This design was run with a modified .lib file in place of the original IHP SG13G2 PDK's. Gate delays, capacitances and power were changed (see the excerpt below), so these are not the results of the original IHP SG13G2. The PDK's .lef, .gds and wire RC files are unchanged.

[config.mk]
export PLATFORM = ihp-sg13g2
export DESIGN_NAME = jk_ubus_slave_mem_flat
export DESIGN_NICKNAME = d
export VERILOG_FILES = /design/src/rtl/jk_ubus_slave_mem_if.sv /design/src/rtl/jk_ubus_slave_mem.sv /design/src/flat_wrapper.sv
export SDC_FILE = /design/constraint.sdc
export NUM_CORES = 2
export LEC_CHECK = 0
export BUFFER_PORTS_ARGS = -buffer_cell sg13g2_buf_1
export CAP_MARGIN = 20
export CELL_PAD_IN_SITES_DETAIL_PLACEMENT = 1
export CELL_PAD_IN_SITES_GLOBAL_PLACEMENT = 2
export CORE_ASPECT_RATIO = 0.8
export CORE_MARGIN = 20
export CORE_UTILIZATION = 49
export CTS_CLUSTER_DIAMETER = 100
export DETAILED_ROUTE_END_ITERATION = 8
export LIB_FILES = /design/modified/sg13g2_stdcell_typ_1p20V_25C.lib
export PLACE_DENSITY_LB_ADDON = 0.1
export SETUP_SLACK_MARGIN = 0.3
export SLEW_MARGIN = 40
export SYNTH_ARGS = -nofsm -noshare
export SYNTH_HDL_FRONTEND = slang
export SYNTH_SLANG_ARGS = --single-unit
[constraint.sdc]
create_clock -name clk -period 1.4 [get_ports clk]
set_clock_uncertainty 0.1 [all_clocks]
set_input_delay 0 -clock clk [delete_from_list [all_inputs] [get_ports clk]]
set_output_delay 0 -clock clk [all_outputs]
set_load 0.05 [all_outputs]
[src/rtl/jk_ubus_slave_mem_if.sv]
// Bus-side signals of the UBUS slave memory, grouped so master and slave
// can be connected through modports.
interface jk_ubus_slave_mem_if;
  logic [15:0] addr;
  logic [1:0]  size;
  logic        read;
  logic        write;
  logic        bip;
  logic [7:0]  data_in;
  logic [7:0]  data_out;
  logic        data_oe;
  logic        wait_state;
  logic        error;
  logic        proto_err;

  modport master (
    output addr, size, read, write, bip, data_in,
    input  data_out, data_oe, wait_state, error, proto_err
  );

  modport slave (
    input  addr, size, read, write, bip, data_in,
    output data_out, data_oe, wait_state, error, proto_err
  );
endinterface

[src/rtl/jk_ubus_slave_mem.sv]
// 256-byte UBUS slave memory with programmable wait states, burst support,
// an error response outside the decoded window and a sticky protocol flag.
module jk_ubus_slave_mem #(
  parameter logic [15:0] BASE_ADDR   = 16'h0000,
  parameter int unsigned WAIT_CYCLES = 0
) (
  input logic                clk,
  input logic                reset,
  jk_ubus_slave_mem_if.slave bus
);
  typedef enum logic [1:0] {IDLE, DATA, ERR} state_e;

  localparam logic [1:0] WAIT_INIT = 2'(WAIT_CYCLES);

  state_e      state_q, state_d;
  logic [7:0]  ptr_q, ptr_d;
  logic [3:0]  beats_q, beats_d;
  logic [1:0]  wait_q, wait_d;
  logic        dir_q, dir_d;
  logic        proto_q, proto_d;
  logic [7:0]  mem_q [256];
  logic [7:0]  mem_d [256];

  logic [7:0]  data_out;
  logic        data_oe;
  logic        wait_state;
  logic        error;

  always_ff @(posedge clk or negedge reset) begin
    if (!reset) begin
      state_q <= IDLE;
      ptr_q   <= 8'h00;
      beats_q <= 4'd0;
      wait_q  <= 2'd0;
      dir_q   <= 1'b0;
      proto_q <= 1'b0;
      for (int i = 0; i < 256; i++) mem_q[i] <= 8'h00;
    end else begin
      state_q <= state_d;
      ptr_q   <= ptr_d;
      beats_q <= beats_d;
      wait_q  <= wait_d;
      dir_q   <= dir_d;
      proto_q <= proto_d;
      mem_q   <= mem_d;
    end
  end

  always_comb begin
    state_d    = state_q;
    ptr_d      = ptr_q;
    beats_d    = beats_q;
    wait_d     = wait_q;
    dir_d      = dir_q;
    proto_d    = proto_q;
    mem_d      = mem_q;
    data_out   = 8'h00;
    data_oe    = 1'b0;
    wait_state = 1'b0;
    error      = 1'b0;

    case (state_q)
      IDLE: begin
        if (bus.read && bus.write) begin
          proto_d = 1'b1;
        end else if (bus.read || bus.write) begin
          ptr_d   = bus.addr[7:0];
          beats_d = 4'd1 << bus.size;
          dir_d   = bus.write;
          wait_d  = WAIT_INIT;
          state_d = (bus.addr[15:8] == BASE_ADDR[15:8]) ? DATA : ERR;
        end
      end

      DATA, ERR: begin
        if (bus.read || bus.write) proto_d = 1'b1;
        // Waits only apply inside the window; ERR answers every cycle.
        if (state_q == DATA && wait_q != 2'd0) begin
          wait_state = 1'b1;
          wait_d     = wait_q - 2'd1;
        end else begin
          error = (state_q == ERR);
          if (dir_q) begin
            if (state_q == DATA) mem_d[ptr_q] = bus.data_in;
          end else begin
            data_oe  = 1'b1;
            data_out = (state_q == DATA) ? mem_q[ptr_q] : 8'h00;
          end
          if (bus.bip != (beats_q > 4'd1)) proto_d = 1'b1;
          ptr_d   = ptr_q + 8'd1;
          beats_d = beats_q - 4'd1;
          wait_d  = WAIT_INIT;
          if (beats_q == 4'd1) state_d = IDLE;
        end
      end

      default: state_d = IDLE;
    endcase
  end

  assign bus.data_out   = data_out;
  assign bus.data_oe    = data_oe;
  assign bus.wait_state = wait_state;
  assign bus.error      = error;
  assign bus.proto_err  = proto_q;
endmodule
[src/flat_wrapper.sv]
// flat-port wrapper written by rule: the top's interface ports become plain ports
module jk_ubus_slave_mem_flat 
#(
  parameter logic [15:0] BASE_ADDR   = 16'h0000,
  parameter int unsigned WAIT_CYCLES = 0
)
  (clk, reset, bus_addr, bus_size, bus_read, bus_write, bus_bip, bus_data_in, bus_data_out, bus_data_oe, bus_wait_state, bus_error, bus_proto_err);
  jk_ubus_slave_mem_if bus_i ();
  input logic clk;
  input logic reset;
  input wire logic [$bits(bus_i.addr)-1:0] bus_addr;
  input wire logic [$bits(bus_i.size)-1:0] bus_size;
  input wire logic [$bits(bus_i.read)-1:0] bus_read;
  input wire logic [$bits(bus_i.write)-1:0] bus_write;
  input wire logic [$bits(bus_i.bip)-1:0] bus_bip;
  input wire logic [$bits(bus_i.data_in)-1:0] bus_data_in;
  output wire logic [$bits(bus_i.data_out)-1:0] bus_data_out;
  output wire logic [$bits(bus_i.data_oe)-1:0] bus_data_oe;
  output wire logic [$bits(bus_i.wait_state)-1:0] bus_wait_state;
  output wire logic [$bits(bus_i.error)-1:0] bus_error;
  output wire logic [$bits(bus_i.proto_err)-1:0] bus_proto_err;
  assign bus_i.addr = bus_addr;
  assign bus_i.size = bus_size;
  assign bus_i.read = bus_read;
  assign bus_i.write = bus_write;
  assign bus_i.bip = bus_bip;
  assign bus_i.data_in = bus_data_in;
  assign bus_data_out = bus_i.data_out;
  assign bus_data_oe = bus_i.data_oe;
  assign bus_wait_state = bus_i.wait_state;
  assign bus_error = bus_i.error;
  assign bus_proto_err = bus_i.proto_err;
  jk_ubus_slave_mem #(.BASE_ADDR(BASE_ADDR), .WAIT_CYCLES(WAIT_CYCLES)) u_core (.clk(clk), .reset(reset), .bus(bus_i));
endmodule
[ihp-sg13g2_excerpts/config.mk]
# Excerpt of ihp-sg13g2/config.mk
# The design's config.mk overrides what is set with ?=.
export DONT_USE_CELLS += \
sg13g2_lgcp_1 \
sg13g2_sighold \
sg13g2_slgcp_1 \
sg13g2_dfrbp_2
export IO_PLACER_V ?= Metal2
export IO_PLACER_H ?= Metal3
export CORE_MARGIN ?= 17.5
export PLACE_DENSITY ?= 0.65
export MIN_ROUTING_LAYER    ?= Metal2
export MAX_ROUTING_LAYER    ?= Metal5
[ihp-sg13g2_excerpts/tech.lef]
# Excerpt of ihp-sg13g2/lef/sg13g2_tech.lef
LAYER Metal1
  TYPE ROUTING ;
  DIRECTION HORIZONTAL ;
  PITCH 0.42 ;
  WIDTH 0.16 ;
END Metal1
LAYER Metal2
  TYPE ROUTING ;
  DIRECTION VERTICAL ;
  PITCH 0.48 ;
  WIDTH 0.20 ;
END Metal2
LAYER Metal3
  TYPE ROUTING ;
  DIRECTION HORIZONTAL ;
  PITCH 0.42 ;
  WIDTH 0.20 ;
END Metal3
LAYER Metal4
  TYPE ROUTING ;
  DIRECTION VERTICAL ;
  PITCH 0.48 ;
  WIDTH 0.20 ;
END Metal4
LAYER Metal5
  TYPE ROUTING ;
  DIRECTION HORIZONTAL ;
  PITCH 0.42 ;
  WIDTH 0.20 ;
END Metal5
# Excerpt of ihp-sg13g2/lef/sg13g2_stdcell.lef
SITE CoreSite
  CLASS CORE ;
  SIZE 0.48 BY 3.78 ;
END CoreSite
[ihp-sg13g2_excerpts/setRC.tcl]
# Excerpt of ihp-sg13g2/setRC.tcl
# Resistance in kohm and capacitance in pF, per um of wire. Final timing uses extracted values instead.
set_layer_rc -layer Metal2 -resistance 2.53519E-03 -capacitance 1.69121E-04
set_layer_rc -layer Metal3 -resistance 1.54329E-03 -capacitance 1.82832E-04
set_layer_rc -layer Metal4 -resistance 6.31424E-04 -capacitance 1.66454E-04
set_layer_rc -layer Metal5 -resistance 6.84051E-04 -capacitance 8.57431E-05
set_wire_rc -signal -resistance 2.07259E-03 -capacitance 1.73072E-04
set_wire_rc -clock -resistance 2.48603E-03 -capacitance 1.44812E-04
[ihp-sg13g2_excerpts/modified/cells.lib]
/* modified .lib: these are not the original PDK's values */
/* An excerpt, not the whole library; the values are the modified ones that the flow read. It holds,
   for a selection of cell families, the type with the most total area after synthesis. It also
   covers part of the worst setup path after layout. Delay tables are given for some arcs of that
   path, cut to the rows and columns near its slews and loads. Of an arc's conditions, only those
   that set its delay on the path are kept. The other tables are samples, cut to their first index
   points. Everything else is left out. */
/* /design/modified/sg13g2_stdcell_typ_1p20V_25C.lib (modified) */
library (sg13g2_stdcell_typ_1p20V_25C) {
  delay_model : table_lookup;
  capacitive_load_unit (1,pf);
  leakage_power_unit : "1pW";
  time_unit : "1ns";
  voltage_unit : "1V";
  input_threshold_pct_fall : 50;
  input_threshold_pct_rise : 50;
  nom_voltage : 1.2;
  output_threshold_pct_fall : 50;
  output_threshold_pct_rise : 50;
  slew_lower_threshold_pct_fall : 20;
  slew_lower_threshold_pct_rise : 20;
  slew_upper_threshold_pct_fall : 80;
  slew_upper_threshold_pct_rise : 80;
  power_lut_template (POWER_7x7ds1) {
    variable_1 : input_transition_time;
    variable_2 : total_output_net_capacitance;
  }
  lu_table_template (TIMING_DELAY_7x7ds1) {
    variable_1 : input_net_transition;
    variable_2 : total_output_net_capacitance;
  }
  power_lut_template (passive_POWER_7x1ds1) {
    variable_1 : input_transition_time;
  }
  cell (sg13g2_a221oi_1) {
    area : 14.5152;
    pin (Y) {
      direction : "output";
      function : "!((A1*A2)+(B1*B2)+C1)";
      timing () {
        related_pin : "A2";
        timing_sense : negative_unate;
        timing_type : combinational;
        when : "(A1 * B1 * !B2 * !C1)";
        cell_rise (TIMING_DELAY_7x7ds1) {
          index_1 ("0.0186, 0.0966, 0.174");
          index_2 ("0.0234, 0.039, 0.0648");
          values ( \
            "0.248258, 0.355297, 0.532072", \
            "0.272846, 0.380047, 0.557245", \
            "0.291113, 0.398485, 0.575695" \
          );
        }
      }
    }
    pin (A1) {
      direction : "input";
      capacitance : 0.00261056;
    }
    pin (A2) {
      direction : "input";
      capacitance : 0.00264217;
    }
    pin (B1) {
      direction : "input";
      capacitance : 0.00257359;
    }
    pin (B2) {
      direction : "input";
      capacitance : 0.00265812;
    }
    pin (C1) {
      direction : "input";
      capacitance : 0.00251319;
    }
  }
  cell (sg13g2_a22oi_1) {
    area : 10.8486;
    cell_leakage_power : 206.909;
    pin (Y) {
      direction : "output";
      function : "!((A1*A2)+(B1*B2))";
    }
    pin (A1) {
      direction : "input";
      capacitance : 0.00273118;
    }
    pin (A2) {
      direction : "input";
      capacitance : 0.00272421;
    }
    pin (B1) {
      direction : "input";
      capacitance : 0.00267333;
    }
    pin (B2) {
      direction : "input";
      capacitance : 0.00265354;
    }
  }
  cell (sg13g2_and2_1) {
    area : 9.072;
    cell_leakage_power : 170.636;
    pin (X) {
      direction : "output";
      function : "(A*B)";
      timing () {
        related_pin : "A";
        timing_sense : positive_unate;
        timing_type : combinational;
        cell_rise (TIMING_DELAY_7x7ds1) {
          index_1 ("0.0186, 0.0966");
          index_2 ("0.001, 0.0234");
          values ( \
            "0.0391155, 0.0796984", \
            "0.0581074, 0.0992645" \
          );
        }
      }
    }
    pin (A) {
      direction : "input";
      capacitance : 0.00294937;
    }
    pin (B) {
      direction : "input";
      capacitance : 0.0029419;
    }
  }
  cell (sg13g2_buf_4) {
    area : 14.5152;
    cell_leakage_power : 472.296;
    pin (X) {
      direction : "output";
      function : "A";
      internal_power () {
        related_pin : "A";
        rise_power (POWER_7x7ds1) {
          index_1 ("0.0186, 0.0966");
          index_2 ("0.001, 0.0936, 0.156");
          values ( \
            "0.0141714, 0.0155705, 0.0156819", \
            "0.0139638, 0.0149395, 0.0151806" \
          );
        }
      }
    }
    pin (A) {
      direction : "input";
      capacitance : 0.00433152;
    }
  }
  cell (sg13g2_buf_8) {
    area : 23.5872;
    pin (X) {
      direction : "output";
      function : "A";
      timing () {
        related_pin : "A";
        timing_sense : positive_unate;
        timing_type : combinational;
        cell_rise (TIMING_DELAY_7x7ds1) {
          index_1 ("0.0186, 0.0966");
          index_2 ("0.001, 0.1872");
          values ( \
            "0.0312874, 0.0720782", \
            "0.05246, 0.0939092" \
          );
        }
      }
    }
    pin (A) {
      direction : "input";
      capacitance : 0.010022;
    }
  }
  cell (sg13g2_dfrbpq_1) {
    area : 48.9888;
    cell_leakage_power : 484.99;
    pin (Q) {
      direction : "output";
      function : "IQ";
    }
    pin (CLK) {
      direction : "input";
      capacitance : 0.0026035;
      internal_power () {
        rise_power (passive_POWER_7x1ds1) {
          index_1 ("0.0186, 0.0966, 0.174");
          values ( \
            "0.00762229, 0.00735574, 0.00737396" \
          );
        }
      }
    }
    pin (D) {
      direction : "input";
      capacitance : 0.00133444;
    }
    pin (RESET_B) {
      direction : "input";
      capacitance : 0.00478146;
    }
    ff (IQ,IQN) {
      clear : "RESET_B'";
      clocked_on : "CLK";
      next_state : "D";
    }
  }
  cell (sg13g2_dfrbpq_2) {
    area : 50.8032;
    pin (Q) {
      direction : "output";
      function : "IQ";
      timing () {
        related_pin : "CLK";
        timing_sense : non_unate;
        timing_type : rising_edge;
        cell_rise (TIMING_DELAY_7x7ds1) {
          index_1 ("0.0186, 0.0966");
          index_2 ("0.001, 0.0468");
          values ( \
            "0.095463, 0.13637", \
            "0.116866, 0.157767" \
          );
        }
      }
    }
    pin (CLK) {
      direction : "input";
      capacitance : 0.00261232;
    }
    pin (D) {
      direction : "input";
      capacitance : 0.00133788;
    }
    pin (RESET_B) {
      direction : "input";
      capacitance : 0.00482288;
    }
    ff (IQ,IQN) {
      clear : "RESET_B'";
      clocked_on : "CLK";
      next_state : "D";
    }
  }
  cell (sg13g2_inv_1) {
    area : 5.4432;
    cell_leakage_power : 107.105;
    pin (Y) {
      direction : "output";
      function : "!(A)";
      timing () {
        related_pin : "A";
        timing_sense : negative_unate;
        timing_type : combinational;
        cell_rise (TIMING_DELAY_7x7ds1) {
          index_1 ("0.0186, 0.0966");
          index_2 ("0.001, 0.0234");
          values ( \
            "0.0148066, 0.0611258", \
            "0.02868, 0.0917129" \
          );
        }
      }
    }
    pin (A) {
      direction : "input";
      capacitance : 0.00249468;
    }
  }
  cell (sg13g2_mux2_1) {
    area : 18.144;
    cell_leakage_power : 307.924;
    pin (X) {
      direction : "output";
      function : "(!S*A0)+(S*A1)";
      internal_power () {
        related_pin : "S";
        rise_power (POWER_7x7ds1) {
          index_1 ("0.0186, 0.0966");
          index_2 ("0.001, 0.0234");
          values ( \
            "0.0084414, 0.00879535", \
            "0.00835645, 0.00869246" \
          );
        }
      }
    }
    pin (A0) {
      direction : "input";
      capacitance : 0.00325324;
    }
    pin (A1) {
      direction : "input";
      capacitance : 0.00337499;
    }
    pin (S) {
      direction : "input";
      capacitance : 0.00590886;
    }
  }
  cell (sg13g2_mux4_1) {
    area : 38.1024;
    pin (X) {
      direction : "output";
      function : "(A0*(!S0*!S1))+(A1*(S0*!S1))+(A2*(!S0*S1))+(A3*(S0*S1))";
      timing () {
        related_pin : "S0";
        timing_sense : negative_unate;
        timing_type : combinational;
        when : "(A2 * !A3 * S1)";
        cell_fall (TIMING_DELAY_7x7ds1) {
          index_1 ("0.0186, 0.0966, 0.174");
          index_2 ("0.001, 0.0234");
          values ( \
            "0.130539, 0.184772", \
            "0.157067, 0.211205", \
            "0.173989, 0.228068" \
          );
        }
      }
    }
    pin (A0) {
      direction : "input";
      capacitance : 0.00325541;
    }
    pin (A1) {
      direction : "input";
      capacitance : 0.0032289;
    }
    pin (A2) {
      direction : "input";
      capacitance : 0.00325383;
    }
    pin (A3) {
      direction : "input";
      capacitance : 0.00332609;
    }
    pin (S0) {
      direction : "input";
      capacitance : 0.00965107;
    }
    pin (S1) {
      direction : "input";
      capacitance : 0.00587112;
    }
  }
  cell (sg13g2_nand2b_1) {
    area : 9.072;
    cell_leakage_power : 129.904;
    pin (Y) {
      direction : "output";
      function : "!(!A_N*B)";
    }
    pin (A_N) {
      direction : "input";
      capacitance : 0.00183859;
    }
    pin (B) {
      direction : "input";
      capacitance : 0.0024808;
    }
  }
  cell (sg13g2_nand4_1) {
    area : 10.8864;
    pin (Y) {
      direction : "output";
      function : "!(A*B*C*D)";
      timing () {
        related_pin : "A";
        timing_sense : negative_unate;
        timing_type : combinational;
        cell_fall (TIMING_DELAY_7x7ds1) {
          index_1 ("0.0186, 0.0966, 0.174");
          index_2 ("0.001, 0.0234, 0.039");
          values ( \
            "0.0359996, 0.148812, 0.22599", \
            "0.0524688, 0.169786, 0.247253", \
            "0.0640729, 0.190729, 0.268684" \
          );
        }
      }
    }
    pin (A) {
      direction : "input";
      capacitance : 0.00235424;
    }
    pin (B) {
      direction : "input";
      capacitance : 0.00246848;
    }
    pin (C) {
      direction : "input";
      capacitance : 0.00248384;
    }
    pin (D) {
      direction : "input";
      capacitance : 0.00245946;
    }
  }
  cell (sg13g2_nor2_2) {
    area : 10.8864;
    cell_leakage_power : 263.719;
    pin (Y) {
      direction : "output";
      function : "!(A+B)";
    }
    pin (A) {
      direction : "input";
      capacitance : 0.00678988;
    }
    pin (B) {
      direction : "input";
      capacitance : 0.00655705;
    }
  }
  cell (sg13g2_nor2b_2) {
    area : 12.7008;
    pin (Y) {
      direction : "output";
      function : "!(A+!B_N)";
      timing () {
        related_pin : "B_N";
        timing_sense : positive_unate;
        timing_type : combinational;
        cell_fall (TIMING_DELAY_7x7ds1) {
          index_1 ("0.0186, 0.0966");
          index_2 ("0.001, 0.0468, 0.078");
          values ( \
            "0.0476337, 0.0882484, 0.112816", \
            "0.0726512, 0.11398, 0.138594" \
          );
        }
      }
    }
    pin (A) {
      direction : "input";
      capacitance : 0.00663583;
    }
    pin (B_N) {
      direction : "input";
      capacitance : 0.00313615;
    }
  }
  cell (sg13g2_o21ai_1) {
    area : 9.072;
    cell_leakage_power : 220.354;
    pin (Y) {
      direction : "output";
      function : "!((A1+A2)*B1)";
      timing () {
        related_pin : "A1";
        timing_sense : negative_unate;
        timing_type : combinational;
        cell_rise (TIMING_DELAY_7x7ds1) {
          index_1 ("0.0186, 0.0966, 0.174");
          index_2 ("0.001, 0.0234");
          values ( \
            "0.0521364, 0.174429", \
            "0.0743717, 0.199705", \
            "0.0888295, 0.221337" \
          );
        }
      }
    }
    pin (A1) {
      direction : "input";
      capacitance : 0.00364127;
    }
    pin (A2) {
      direction : "input";
      capacitance : 0.00360785;
    }
    pin (B1) {
      direction : "input";
      capacitance : 0.0034664;
    }
  }
  cell (sg13g2_or2_1) {
    area : 9.072;
    cell_leakage_power : 140.172;
    pin (X) {
      direction : "output";
      function : "(A+B)";
      timing () {
        related_pin : "A";
        timing_sense : positive_unate;
        timing_type : combinational;
        cell_rise (TIMING_DELAY_7x7ds1) {
          index_1 ("0.0186, 0.0966");
          index_2 ("0.001, 0.0234, 0.039");
          values ( \
            "0.057494, 0.124788, 0.169089", \
            "0.095401, 0.163229, 0.207584" \
          );
        }
      }
    }
    pin (A) {
      direction : "input";
      capacitance : 0.00241938;
    }
    pin (B) {
      direction : "input";
      capacitance : 0.00225118;
    }
  }
  cell (sg13g2_xnor2_1) {
    area : 14.5152;
    cell_leakage_power : 190.872;
    pin (Y) {
      direction : "output";
      function : "!(A^B)";
      timing () {
        related_pin : "A";
        timing_sense : non_unate;
        timing_type : combinational;
        cell_rise (TIMING_DELAY_7x7ds1) {
          index_1 ("0.0186, 0.0966, 0.174");
          index_2 ("0.001, 0.0234");
          values ( \
            "0.0331816, 0.113713", \
            "0.0499821, 0.133336", \
            "0.0604188, 0.150284" \
          );
        }
      }
    }
    pin (A) {
      direction : "input";
      capacitance : 0.00477852;
    }
    pin (B) {
      direction : "input";
      capacitance : 0.00432506;
    }
  }
}
(results with the modified .lib)
# Word level (Yosys, flattened, before mapping)
# Cells that the tools add are included.
[word_totals]
regBits = 2066
inputBits = 31
[op_classes]
addsub = 3
magnitude_cmp = 3
n_eq_ne = 9
shifts = 1
muxes = 40
bitwise_logic = 3
n_reduce_logical = 15
[op_table]
columns = ["cell", "n"]
rows = [
  ["bitwise mux 2048 bit", 1],
  ["two-way mux 8 bit", 10],
  ["binary-select mux 8 bit (select 8 bit)", 1],
  ["demux 8 bit (select 8 bit)", 1],
  ["two-way mux 2 bit", 8],
  ["one-hot mux 8 bit (2 select lines)", 1],
  ["two-way mux 4 bit", 3],
  ["AND reduction 4 bit", 3],
  ["two-way mux 1 bit", 11],
  ["greater-or-equal comparator 9 bit, second input constant", 1],
  ["less-than comparator 9 x 1 -> 1 bit, second input constant", 1],
  ["inverter 8 -> 9 bit", 1],
  ["adder 8 x 1 -> 8 bit, second input constant", 1],
  ["zero test 8 bit", 1],
  ["one-hot mux 2 bit (2 select lines)", 2],
  ["one-hot mux 4 bit (2 select lines)", 1],
  ["inequality test 2 x 1 -> 1 bit, second input constant", 3],
  ["AND reduction 3 bit", 2],
  ["equality test 4 x 1 -> 1 bit, second input constant", 1],
  ["greater-than comparator 4 x 1 -> 1 bit, second input constant", 1],
  ["inequality test 2 bit, second input constant", 2],
  ["nonzero test 2 bit", 2],
  ["<< shifter 1 x 2 -> 4 bit, first input constant", 1],
  ["subtractor 4 x 1 -> 4 bit, second input constant", 1],
  ["11 further kinds", 14],
]

# Logic depth before layout (Yosys ltp)
[depth]
depth_word = 8
mapped_depth = 14

# Worst setup path after synthesis
# OpenSTA, ideal clock, no wires.
[synth_timing]
kind = "register to output"
startpoint = "register u_core.ptr_q[1]"
endpoint = "output port bus_data_out[5]"
arrival_time_ns = 1.041
slack_ns = 0.259
stages_incl_launch_ff = 11
n_path_buf = 5
path_cell_list = "dfrbpq_1 buf_8 buf_16 buf_8 buf_8 buf_4 mux4_1 mux4_1 a221oi_1 and4_1 a21oi_1"
[synth_between]
elab_chain_len = 8
[synth_rtl]
columns = ["element", "line_no", "source"]
rows = [
  ["start, declared", "jk_ubus_slave_mem.sv:16", "logic [7:0] ptr_q, ptr_d;"],
  ["start signal, assigned", "jk_ubus_slave_mem.sv:40", "ptr_q <= ptr_d;"],
  ["inverter 8 -> 9 bit (implied by the code)", "jk_ubus_slave_mem.sv:87", "data_out = (state_q == DATA) ? mem_q[ptr_q] : 8'h00;"],
  ["binary-select mux 8 bit (select 8 bit)", "jk_ubus_slave_mem.sv:87", ""],
  ["two-way mux 8 bit (implied by the code) (2 in series)", "jk_ubus_slave_mem.sv:87", ""],
  ["two-way mux 8 bit", "jk_ubus_slave_mem.sv:87", ""],
  ["two-way mux 8 bit", "jk_ubus_slave_mem.sv:83", "if (dir_q) begin"],
  ["two-way mux 8 bit", "jk_ubus_slave_mem.sv:78", "if (state_q == DATA && wait_q != 2'd0) begin"],
  ["two-way mux 8 bit", "jk_ubus_slave_mem.sv:62", "case (state_q)"],
  ["end, declared", "flat_wrapper.sv:17", "output wire logic [$bits(bus_i.data_out)-1:0] bus_data_out;"],
]
# No other way between the ends. The select of a mux whose other input is x is not followed.

# Worst setup path after layout
[layout_timing]
startpoint = "register u_core.ptr_q[0]"
endpoint = "output port bus_data_out[0]"
# The elaborated chain is that of the path after synthesis.

# Use of the excerpt's cells after synthesis
[synth_cell_usage]
columns = ["cell", "n", "total_area_um2"]
rows = [
  ["dfrbpq_1", 2066, 101210.9],
  ["mux2_1", 2112, 38320.1],
  ["mux4_1", 509, 19394.1],
  ["buf_4", 262, 3803.0],
  ["buf_8", 159, 3750.4],
  ["nor2_2", 154, 1676.5],
  ["a22oi_1", 116, 1258.4],
  ["o21ai_1", 128, 1161.2],
  ["nand2b_1", 100, 907.2],
  ["a221oi_1", 27, 391.9],
  ["nand4_1", 25, 272.2],
  ["and2_1", 24, 217.7],
  ["or2_1", 20, 181.4],
  ["inv_1", 13, 70.8],
  ["xnor2_1", 1, 14.5],
  ["nor2b_2", 1, 12.7],
  ["types not in the excerpt (21)", 855, 6969.1],
  ["total", 6572, 179612.1],
]

# Slew, load and delay along the final worst setup path
# Loads are pin plus wire capacitance. Wire resistance can move a delay away from a plain table lookup.
[layout_launch]
kind = "register to output"
launch_clk_at_ns = 0.2515
[layout_arcs]
columns = ["cell", "pins", "edges", "wire_delay_in_ns", "in_slew_ns", "load_pF", "cell_delay_ns"]
rows = [
  ["dfrbpq_2", "CLK to Q", "rise to rise", 0.0000, 0.0131, 0.0357, 0.1245],
  ["buf_4", "A to X", "rise to rise", 0.0007, 0.0473, 0.0540, 0.0718],
  ["buf_8", "A to X", "rise to rise", 0.0019, 0.0389, 0.1200, 0.0590],
  ["buf_8", "A to X", "rise to rise", 0.0019, 0.0410, 0.0932, 0.0565],
  ["buf_2", "A to X", "rise to rise", 0.0027, 0.0332, 0.0439, 0.0719],
  ["mux4_1", "S0 to X", "rise to fall", 0.0006, 0.0549, 0.0096, 0.1638],
  ["mux4_1", "A1 to X", "fall to fall", 0.0002, 0.0384, 0.0181, 0.1540],
  ["buf_4", "A to X", "fall to fall", 0.0005, 0.0583, 0.0304, 0.0567],
  ["a221oi_1", "A2 to Y", "fall to rise", 0.0012, 0.0213, 0.0344, 0.3238],
  ["buf_2", "A to X", "rise to rise", 0.0017, 0.3729, 0.0102, 0.0981],
  ["nand4_1", "A to Y", "rise to fall", 0.0002, 0.0257, 0.0066, 0.0659],
  ["nor2b_2", "B_N to Y", "fall to fall", 0.0001, 0.0679, 0.0356, 0.0937],
  ["buf_8", "A to X", "fall to fall", 0.0017, 0.0652, 0.0536, 0.0576],
]
[layout_capture]
arrival_time_ns = 1.6633
required_ns = 1.3000
slack_ns = -0.3633

(results with the modified .lib)
==> reports/metrics.yaml <==
worst_setup_path:
  reg2reg_slack_ns: 0.14
  path_cells: "buf_4, buf_8, buf_8, buf_2, mux4_1, mux4_1, buf_4, a221oi_1, buf_2, nand4_1, nor2b_2, buf_8"
  cpPeakStageDelay_ns: 0.32
  cp.arrival_ns: 1.66
  crit_path_top_delay_cell: "a221oi_1"
  crit_fanout: 8
  rr_worst_depth: 9
  criticalPathCategory: "reg -> out"
  path_delay_family: "buffers and inverters"
  required_ns: 1.30
  cp-end-kind: "output pin"
  reg2reg_to: "u_core.mem_q[1453]"
  path_common_cell: "buf_8"
  critPathBufInv: 7
  start_kind: "flip-flop"
  worstSetupStartpoint: "u_core.ptr_q[0]"
  path_depth: 12
  worstReg2RegStart: "u_core.ptr_q[4]"
min_path:
  hold_class: "reg -> reg"
  worstHoldPathCells: 1
  worstHoldStart: "u_core.bus.proto_err"
  min_to: "u_core.bus.proto_err"
power_and_ir_drop:
  swShare_pct: 27.1
  p_int_mw: 104
  total_power_mw: 143
  power.density_nw_per_um2: 686
  switchingPower_mw: 38.8
  comb_power_share_pct: 27.4
  p_seq_share_pct: 39.0
  ir_drop_v: 0.0191
  p_leak_nw: 11700
  clock_power_share_pct: 33.6
logic_synthesis:
  synth_area_leaders: "dfrbpq_1 (56%), mux2_1 (21%), mux4_1 (11%), buf_4 (2.1%), buf_8 (2.1%)"
  synthDistinctLibCells: 37
  synthFlopType: "dfrbpq_1"
  avgSynthCellArea_um2: 27.3
  synth_warnings: 1
  synth_top_cell_by_area: "dfrbpq_1"
  yosysMostFrequentCell: "mux2_1"
  synth_top_cells_by_count: "mux2_1 (2112), dfrbpq_1 (2066), mux4_1 (509), buf_1 (280), buf_4 (262)"
  synthCells: 6572
  syn-num-nets: 6603
  synth_top_area_share_pct: 56.3
  ys_seq_area_share_pct: 56.3
  ys_seq_elements: 2066
  synth_area_um2: 180000
global_routing:
  antenna_found_initial: 5
  grt_pass1_vias: 68198
  grt_pass1_wl_um: 621000
  grt_max_degree: 17
  grt-ovfl-total: 0
  grt_usage_pct: 13.3
routing:
  vias: 60588
  ant_nets: 0
  drc: 0
  routedWlPerCell_um: 54.4
  totalWireLength_um: 443000
  via_per_inst: 7.44
  first_pass_iters: 5
  drtIter0Drc: 2913
timing:
  fmax_mhz: 567
  setup_ws_ns: -0.363
  rsz0062_at_grt: "true"
  hold_viol: 0
  drv_fanout: 1
  worst_pin_slew_ns: 0.404
  finalCritPeriodShare_pct: 126
  hold_ws_ns: 0.0721
  slew_viol_final: 0
  fin_crit_ns: 1.76
  finalSetupViolations: 8
  relSlewSlack_pct: 83.9
die:
  taps: 0
  die_h_um: 582
  die_width_um: 717
  die_area_um2: 417000
  initial_core_util_pct: 49.5
  pin_count: 43
  coreArea_um2: 363000
  rows: 142
run_status:
  violations: "fanout limit, setup timing"
  outcome: "finished with violations"
clock_tree:
  cts_sinks: 2066
  clk_pin_slew_ns: 0.01
  cts_tree: "done"
  cts-htree-levels: 6
  ctsRootBufferMaster: "buf_16"
  clockBufferDepth: 4
  numCtsBuffers: 340
  clkLatencyLatePin_ns: 0.25
placed_design:
  port_buffers: 42
  dp_hpwl_um: 337000
  place_congestion: 0.532
final_layout:
  utilization_pct: 57.5
  drive_above_1_share_pct: 19.0
  area_growth_pct: 16.2
  finalNetCount: 8161
  diodes: 0
  fillers: 19075
job:
  cap_viol_max_count: 0
-- state kept, by name, summed over array words and instances (netlist names) --
name / flops
u_core.state_q: 2
u_core.bus.proto_err: 1
u_core.beats_q: 4
u_core.dir_q: 1
u_core.mem_q: 2048
u_core.ptr_q: 8
u_core.wait_q: 2
-- cells in the final DEF (no fill, tap or decap), types with 116 or more instances in the layout --
master,Yosys,final
mux2_1,2112,2108
dfrbpq_1,2066,2063
buf_1,280,994
mux4_1,509,509
buf_2,104,408
buf_16,3,380
buf_8,159,300
buf_4,262,244
nor2_2,154,172
nor2_1,169,151
o21ai_1,128,128
a22oi_1,116,116
-- cell type report --
| type | instances | area (um2) | area share, % |
|---|---|---|---|
| clock buffers | 351 | 15900 | 7.60 |
| repair buffers | 2024 | 23700 | 11.4 |
| inverters | 17 | 127 | 0.0608 |
| flip-flops and latches | 2066 | 101000 | 48.5 |
| multi-input cells | 3681 | 67800 | 32.5 |
-- repair_timing --
| item | in CTS | in global routing |
|---|---|---|
| setup buffers | 31 | 22 |
| hold buffers | 49 | 0 |
| pin swaps | 44 | 46 |
| endpoints found under the setup margin | 2019 | 2063 |
| hold endpoints to repair | 632 | 0 |
| gates resized for setup | 105 | 106 |
-- power by group through the flow --
| stage | sequential [mW] | clock, mW | combinational (mW) |
|---|---|---|---|
| detailed placement | 56.0 | 0 | 37.6 |
| global route | 55.8 | 50.2 | 40.9 |
| floorplan | 55.9 | 0 | 24.7 |
| CTS | 55.8 | 48.0 | 38.6 |
| finish | 55.8 | 48.1 | 39.3 |
| global placement | 56.0 | 0 | 37.6 |
-- through the flow --
step | setup TNS, ns | instances | worst slack (ns) | area (um2)
2_1_floorplan | 0 | 6572 | 0.309 | 180000
3_3_place_gp | -1.81 | 7685 | -0.277 | 190000
3_5_place_dp | -2.75 | 7686 | -0.295 | 190000
4_1_cts | -4.01 | 8117 | -0.561 | 208000
5_1_grt | -4.60 | 8139 | -0.642 | 209000
6_report | -2.53 | 8139 | -0.363 | 209000
-- cell families after synthesis --
family | count (synthesis) | synth area share [%]
xor+xnor | 2 | 0.0162
buf+inv | 825 | 6.00
flops | 2066 | 56.3
mux | 2621 | 32.1
simple gates | 733 | 3.65
compound gates | 325 | 1.85
-- worst max path at each step --
stage | end | slack (ns)
3_3_place_gp | bus_data_out[2] | -0.28
4_1_cts | bus_data_out[3] | -0.56
2_1_floorplan | bus_data_out[7] | 0.31
6_report | bus_data_out[0] | -0.36
5_1_grt | bus_data_out[3] | -0.64
3_5_place_dp | bus_data_out[2] | -0.29
-- routing by layer --
metal | GRT usage [%] | up-vias | routed length [um]
Metal1 | - | 29305 | -
Metal2 | 28.4 | 30426 | 210000
Metal3 | 24.5 | 817 | 222000
Metal4 | 0.457 | 40 | 9120
Metal5 | 0.152 | - | 1420
Note: power is estimated with default switching activity, not from simulation.
